`src/rtl/dt_res_scan.sv`:
```
// Distance-map result scanner: streams all 16384 pixels of the result RAM and reports
// the maximum value, its first address and the foreground pixel count. Optional
// distance histogram enabled by defining DT_SCAN_HIST_EN.
module dt_res_scan (
  input  logic        clk,
  input  logic        reset,
  input  logic        start,
  output logic        res_rd,
  output logic [13:0] res_addr,
  input  logic [7:0]  res_di,
  output logic        busy,
  output logic        done,
  output logic [7:0]  max_val,
  output logic [13:0] max_addr,
  output logic [14:0] fg_count
`ifdef DT_SCAN_HIST_EN
  ,
  input  logic [2:0]  hist_sel,
  output logic [14:0] hist_cnt
`endif
);

  typedef enum logic [1:0] {IDLE, READ, DRAIN, DONE} state_e;

  localparam logic [13:0] LAST_ADDR = 14'h3FFF;

  state_e      state_q, state_d;
  logic [13:0] addr_q, addr_d;
  logic        smp_vld_q, smp_vld_d;
  logic [13:0] smp_addr_q, smp_addr_d;
  logic [7:0]  max_val_q, max_val_d;
  logic [13:0] max_addr_q, max_addr_d;
  logic [14:0] fg_q, fg_d;
  logic        clr;

`ifdef DT_SCAN_HIST_EN
  logic [7:0][14:0] bin_q, bin_d;
  logic [2:0]       bin_idx;
`endif

  always_comb begin
    state_d    = state_q;
    addr_d     = addr_q;
    clr        = 1'b0;
    // res_di lags the issued address by one cycle, so the address rides along one stage
    smp_vld_d  = (state_q == READ);
    smp_addr_d = addr_q;
    case (state_q)
      IDLE: begin
        if (start) begin
          state_d = READ;
          addr_d  = 14'd0;
          clr     = 1'b1;
        end
      end
      READ: begin
        if (addr_q == LAST_ADDR) begin
          state_d = DRAIN;
          addr_d  = 14'd0;
        end else begin
          addr_d = addr_q + 14'd1;
        end
      end
      DRAIN:   state_d = DONE;
      DONE:    state_d = IDLE;
      default: state_d = IDLE;
    endcase
  end

  always_comb begin
    max_val_d  = max_val_q;
    max_addr_d = max_addr_q;
    fg_d       = fg_q;
    if (clr) begin
      max_val_d  = 8'd0;
      max_addr_d = 14'd0;
      fg_d       = 15'd0;
    end else if (smp_vld_q) begin
      if (res_di != 8'd0) fg_d = fg_q + 15'd1;
      // strict compare keeps the lowest address on ties
      if (res_di > max_val_q) begin
        max_val_d  = res_di;
        max_addr_d = smp_addr_q;
      end
    end
  end

`ifdef DT_SCAN_HIST_EN
  assign bin_idx = (res_di >= 8'd7) ? 3'd7 : res_di[2:0];

  always_comb begin
    bin_d = bin_q;
    if (clr) begin
      bin_d = '0;
    end else if (smp_vld_q) begin
      bin_d[bin_idx] = bin_q[bin_idx] + 15'd1;
    end
  end

  assign hist_cnt = bin_q[hist_sel];
`endif

  always_ff @(posedge clk) begin
    if (reset) begin
      state_q    <= IDLE;
      addr_q     <= 14'd0;
      smp_vld_q  <= 1'b0;
      smp_addr_q <= 14'd0;
      max_val_q  <= 8'd0;
      max_addr_q <= 14'd0;
      fg_q       <= 15'd0;
    end else begin
      state_q    <= state_d;
      addr_q     <= addr_d;
      smp_vld_q  <= smp_vld_d;
      smp_addr_q <= smp_addr_d;
      max_val_q  <= max_val_d;
      max_addr_q <= max_addr_d;
      fg_q       <= fg_d;
    end
  end

`ifdef DT_SCAN_HIST_EN
  always_ff @(posedge clk) begin
    if (reset) bin_q <= '0;
    else       bin_q <= bin_d;
  end
`endif

  assign res_rd   = (state_q == READ);
  assign res_addr = addr_q;
  assign busy     = (state_q == READ) || (state_q == DRAIN);
  assign done     = (state_q == DONE);
  assign max_val  = max_val_q;
  assign max_addr = max_addr_q;
  assign fg_count = fg_q;

endmodule

```
`config.mk`:
```
export PLATFORM = asap7
export DESIGN_NAME = dt_res_scan
export DESIGN_NICKNAME = d
export VERILOG_FILES = /design/src/rtl/dt_res_scan.sv
export SDC_FILE = /design/constraint.sdc
export NUM_CORES = 1
export LEC_CHECK = 0
export ABC_AREA = 1
export BUFFER_PORTS_ARGS = -buffer_cell BUFx2_ASAP7_75t_R
export CAP_MARGIN = 20
export CORE_MARGIN = 2.5
export CORE_UTILIZATION = 30
export CORNER = BC
export CTS_BUF_LIST = BUFx8_ASAP7_75t_R
export DETAILED_ROUTE_END_ITERATION = 7
export PLACE_DENSITY = 0.54
export SLEW_MARGIN = 20
export SYNTH_ARGS = -nofsm -noshare
export SYNTH_HDL_FRONTEND = slang
export SYNTH_SLANG_ARGS = --single-unit
```
`constraint.sdc`:
```
# times in ps, capacitances in fF
create_clock -name clk -period 180 [get_ports clk]
set_input_delay 18 -clock clk [delete_from_list [all_inputs] [get_ports clk]]
set_output_delay 18 -clock clk [all_outputs]
set_load 2 [all_outputs]
```
==> results.toml, run 1 <==
[status]
outcome = "complete, but fails checks"
violations = "setup timing"

[synthesis]
netlist_instances = 434
synth_seq_area_share = 0.3639
syn_nets = 445
yosysTopAreaCell = "DFFHQNx1"
yosys_warnings = 1
ys_ff_latch = 68
synth_area_leaders = "DFFHQNx1, AOI21x1, NOR2x1, NAND3x1, OAI21x1"
yosysUniqueCellTypes = 30
netlist.area_leader.share = 0.3639
async_reset_ff_frac = 0
netlist_area_um2 = 54.49
avgSynthCellArea_um2 = 0.1255
synthFlopType = "DFFHQNx1"

[final_layout]
finish.net_count = 554
area_growth_pct = 24.94
num_antenna_cells = 0
layout-drive-gt1-share = 0.3175
final_cells = 646

[timing]
max-slew-margin-rel = 0.8379
fmax_mhz = 5507
setup_ws_ps = -1.602
setup_tns_ps = -2.107
final-max-slew-violation-count = 0
tightest_slew_ps = 51.88
whs_ps = 2.509
setup_viol = 3
skew_ps = 2.161
rsz0062_at_grt = "yes"
min_period_ps = 181.6
final-hold-violation-count = 0
fin_crit_sh = 1.009

[min_path]
hp-start = "res_di[4]"
holdCritPathClass = "input pin to flip-flop"

[clock_tree]
path_clk_slew_ps = 12
cts_max_level = 3
root_buffer = "BUFx8"
clock-sinks = 68
cts_tree = "built"
clock_path_buffers = 2
clk_latency_ps = 41
cts-buffers-inserted = 9

[placement]
place_inst = 624
routabilityCongestion = 0.5271
io_buffers = 64
hpwl_um = 928.6

[power]
power.leakage_nw = 43.52
ir_worst_vdd_v = 0.004235
power_mw = 1.372
power.density_nw_per_um2 = 20160

[grt]
grt_overflow = 0
grt_max_degree = 18
grt_pass1_wl_mm = 1.809
track_usage = 0.04191
first_global_vias = 3644

[floorplanning]
die_x_um = 18.48
die_area_um2 = 341.4
io_pins = 65
core_region_area_um2 = 177.2
dieHeight_um = 18.48
initial_core_util = 0.3075
rows = 49

[critical_path]
critPathLaunch = "max_val[7]$_SDFFE_PP0P_"
path_class = "flip-flop to flip-flop"
r2r-start = "max_val[7]$_SDFFE_PP0P_"
cp_data_required_time_ps = 210
rr_worst_depth = 7
worstSetupEndpoint = "max_addr[4]$_SDFFE_PP0P_"
worstSetupStartpointType = "flip-flop"
end_kind = "flip-flop"
arrival_ps = 212
rrSetupSlack_ps = -2
reg2reg_to = "max_addr[4]$_SDFFE_PP0P_"
cp_max_fo = 16

[detailed_routing]
drt_iter0_drc = 77
first_pass_iters = 3
wl_per_cell_um = 1.765
ant_nets = 0
wl_mm = 1.140
num_vias = 3650
route.detailed.drc = 0
routed_via_density = 5.650

[job]
max_cap_violations = 0
==> registers in the layout (all words and copies together), names as in the netlist <==
register    count
max_val         8
smp_vld_q       1
fg_count       15
smp_addr_q     14
res_addr       14
state_q         2
max_addr       14
==> layout make-up <==
type	count	area [µm²]
Inverter	90	3.995
Timing Repair Buffer	116	9.812
Clock inverter	6	0.5832
Tap cell	98	2.858
Clock buffer	10	1.750
Sequential cell	68	19.84
Fill cell	882	109.1
Multi-Input combinational cell	258	29.23
==> routing by layer <==
metal / global-route usage / up-vias / routed length (µm)
M1: - / 1581 / -
M2: 0.08476 / 1881 / 449
M3: 0.08118 / 135 / 542
M4: 0.02166 / 53 / 100
M5: 0.01733 / 0 / 48
M6: 0 / 0 / 0
M7: 0 / - / 0
==> critical path, cell delays in order, from the launching register on <==
cell	delay [ps]
DFFHQNx1	46
XOR2x2	29
NAND2x2	12
NOR3x1	13
AOI21x1	18
BUFx6f	24
NAND3x1	11
AOI21x1	9
==> cells by family after synthesis <==
group / after synthesis / synth area share
and+or+nand+nor: 142 / 0.2780
buffers and inverters: 108 / 0.1052
AOI/OAI and AO/OA: 106 / 0.2234
DFF: 68 / 0.3639
xor gates and xnor gates: 10 / 0.02944
==> stage by stage <==
step	util	area, µm²	setup WS [ps]
floorplan	-	54.72	-9.218
global placement	0.3655	64.76	-4.505
detailed placement	0.3655	64.76	-7.317
CTS	0.3801	67.35	-1.705
global route	0.3842	68.07	-7.760
finish	0.3842	68.07	-1.602
==> report_power, final <==
part | internal (mW) | switching [mW] | total (mW)
sequential | 0.586 | 0.0108 | 0.597
combinational | 0.0971 | 0.153 | 0.250
clock | 0.275 | 0.250 | 0.526
total | 0.958 | 0.414 | 1.37
==> cell usage in the layout, fill, tap and decap left out, types with 3 or more instances in the layout <==
cell type  count
NOR3x1         3
DFFHQNx1      67
XOR2x2         6
BUFx6f        11
OA21x2         3
BUFx3         38
XNOR2x2        4
AND2x2        10
AO21x1        16
BUFx2         67
NOR2x1        51
AOI21x1       41
INVx3          3
OR4x1          3
NOR2x2         6
NAND2x1       26
BUFx8         10
OAI21x1       37
AND3x1         9
NAND3x1       26
NAND2x2        5
INVx1         87
==> cells in the mapped netlist (all sizes together), types with 2 or more instances <==
cell    count
AND2       10
AND3        9
AND4        2
AO21       16
AOI21      41
AOI221      2
BUF        18
DFFHQN     68
INV        90
NAND2      31
NAND3      27
NOR2       57
NOR3        3
OA21        3
OA211       2
OAI21      37
OR4         3
XNOR2       4
XOR2        6
==> worst min path at each step <==
stage / slack (ps) / end / cells past startpoint
2_1_floorplan: 25 / max_val[0]$_SDFFE_PP0P_ / 2
3_3_place_gp: 30 / state_q[0]$_SDFFE_PP0P_ / 2
3_5_place_dp: 30 / state_q[0]$_SDFFE_PP0P_ / 2
4_1_cts: 0.4 / max_val[0]$_SDFFE_PP0P_ / 3
5_1_grt: 0.9 / max_val[5]$_SDFFE_PP0P_ / 3
6_report: 3 / max_val[4]$_SDFFE_PP0P_ / 3
==> timing repair <==
action,CTS,global route
pin swaps,4,5
gates resized for setup,1,13
setup endpoints to repair,22,22
cloned,0,2
endpoints found under the hold margin,1,1
hold buffers,2,1
setup buffers,1,0
Power figures use the tool's default switching activity.
==> run 2, diff against run 1 <==
CORE_ASPECT_RATIO = 0.7   (was default)
GPL_TIMING_DRIVEN = 0   (was default)
==> run 2 against run 1 <==
  * The run still ends with setup timing unresolved
  * Sequential share of layout area fell by 0.23 points
  * Wire length rose by 4.2%
  * Global-route usage rose by 0.050 points
  * Clock skew barely moved
  * Largest power group unchanged
  * Power rose by 1.3%
==> results.toml, run 2 (same netlist as run 1, synthesis figures left out) <==
[critical_path]
slowest_stage = "DFFHQNx1"
critPathLaunch = "max_val[7]$_SDFFE_PP0P_"
r2r-start = "max_val[7]$_SDFFE_PP0P_"
cp_max_fo = 5
path_class = "flip-flop to flip-flop"
max_stage_delay_ps = 46
rr_worst_depth = 8
worstSetupEndpoint = "max_addr[12]$_SDFFE_PP0P_"
end_kind = "flip-flop"
cp.depth = 8
rrSetupSlack_ps = -9
cp_data_required_time_ps = 209
path_common_cell = "AOI21x1"
worstSetupStartpointType = "flip-flop"
critPathBufInv = 2
arrival_ps = 217
path_delay_family = "flip-flops"
crit_chain = "XOR2x2, NAND2x2, NOR3x1, AOI21x1, BUFx3, BUFx12f, NAND3x1, AOI21x1"
reg2reg_to = "max_addr[12]$_SDFFE_PP0P_"

[clock_tree]
cts-buffers-inserted = 9
root_buffer = "BUFx8"
clock-sinks = 68
clk_latency_ps = 41
cts_tree = "built"
cts_max_level = 3
path_clk_slew_ps = 12
clock_path_buffers = 2

[min_path]
holdCritPathClass = "input pin to flip-flop"

[placement]
io_buffers = 61
placed_area_um2 = 61.56
routabilityCongestion = 0.5098
pre_cts_ws_ps = -21.39
hpwl_um = 910.6

[timing]
setup_ws_ps = -8.918
fmax_mhz = 5293
tightest_slew_ps = 51.45
setup_viol = 22
final-hold-violation-count = 0
final-max-slew-violation-count = 0
min_period_ps = 188.9
max-slew-margin-rel = 0.8392
fin_crit_sh = 1.050
skew_ps = 2.150
rsz0062_at_grt = "yes"
whs_ps = 2.716

[grt]
grt_max_degree = 12
grt_pass1_wl_mm = 1.846
grt_overflow = 0
track_usage = 0.04241
first_global_vias = 3527

[power]
power_mw = 1.390
ir_worst_vdd_v = 0.005367
power.density_nw_per_um2 = 20180
power.leakage_nw = 44.44

[detailed_routing]
drt_iter0_drc = 58
wl_mm = 1.188
wl_m2_um = 504
ant_nets = 0
num_vias = 3756
wl_per_cell_um = 1.910
route.detailed.drc = 0
dr_wl_m3_um = 514
routed_via_density = 6.039
first_pass_iters = 3
m4_length_um = 112

[floorplanning]
rows = 41
io_pins = 65
core_region_area_um2 = 177.5
die_area_um2 = 343.5
die_x_um = 21.11
initial_core_util = 0.3069
dieHeight_um = 16.28

[final_layout]
finish.instance_area_um2 = 68.88
area_growth_pct = 26.41
fin_util = 0.3879
num_antenna_cells = 0
mostFrequentLayoutCells = "INVx1, BUFx2, DFFHQNx1, NOR2x1, AOI21x1"
layout_commonest_cell = "INVx1"
finish.net_count = 546
largest_reg_flops = 15
layout-drive-gt1-share = 0.3370

[job]
max_cap_violations = 0

[status]
violations = "setup timing"
outcome = "complete, but fails checks"
-- run 2: changes by cell type in the layout (fill, tap and decap cells not counted), sizes merged --
cell / before / now
BUF: 126 / 119
INV: 96 / 95
-- run 2: what timing repair did --
action	CTS	global route
cloned	4	2
hold buffers	3	0
hold endpoints to repair	3	0
endpoints found under the setup margin	38	32
pin swaps	12	26
resized for setup	28	27
setup buffers	10	10
-- run 2: metrics by stage --
step	setup TNS (ps)	instances
floorplan	-126.4	434
global placement	-508.2	577
detailed placement	-554.6	577
CTS	-145.7	610
global route	-277.0	622
finish	-142.8	622
-- run 2: how the worst min path moves through the flow --
stage / cells past startpoint / endpoint / startpoint / slack (ps)
after floorplan: 2 / max_val[0]$_SDFFE_PP0P_ / res_di[0] / 25
after global placement: 1 / fg_count[5]$_SDFFE_PP0P_ / fg_count[5]$_SDFFE_PP0P_ / 39
after detailed placement: 1 / fg_count[5]$_SDFFE_PP0P_ / fg_count[5]$_SDFFE_PP0P_ / 39
after CTS: 3 / max_val[4]$_SDFFE_PP0P_ / res_di[4] / 1
after global routing: 3 / max_val[4]$_SDFFE_PP0P_ / res_di[4] / 1
final: 3 / max_val[4]$_SDFFE_PP0P_ / res_di[4] / 3
-- run 2: layout make-up --
class,instances,area (µm²)
well taps,82,2.391
multi-input cells,258,30.25
clock buffers,11,1.925
plain buffers,18,2.391
fillers,889,108.7
repair buffers,90,7.640
inverters,90,4.039
flip-flops and latches,68,19.92
clock inverters,5,0.3208
-- run 2: report_power, final --
part	internal [mW]	total, mW	switching [mW]
logic	0.114	0.283	0.169
clock network	0.286	0.508	0.222
registers	0.588	0.599	0.0106
total	0.988	1.39	0.402
-- run 2: worst register-to-register path, delay by kind of cell (launching register included) --
family                 cells  stage delay [ps]
flip-flops                 1               46
buffers and inverters      2               38
AND/OR/NAND/NOR            3               36
AO/OA/AOI/OAI              2               28
XOR/XNOR                   1               28
-- run 2: routing by layer --
metal  track usage  part of all wire  vias up
M1               -                 -     1561
M2         0.09227              0.42     1998
M3         0.07551              0.43      146
M4         0.02677             0.094       51
M5         0.01364             0.047        0
M6               0                 0        0
M7               0                 0        -
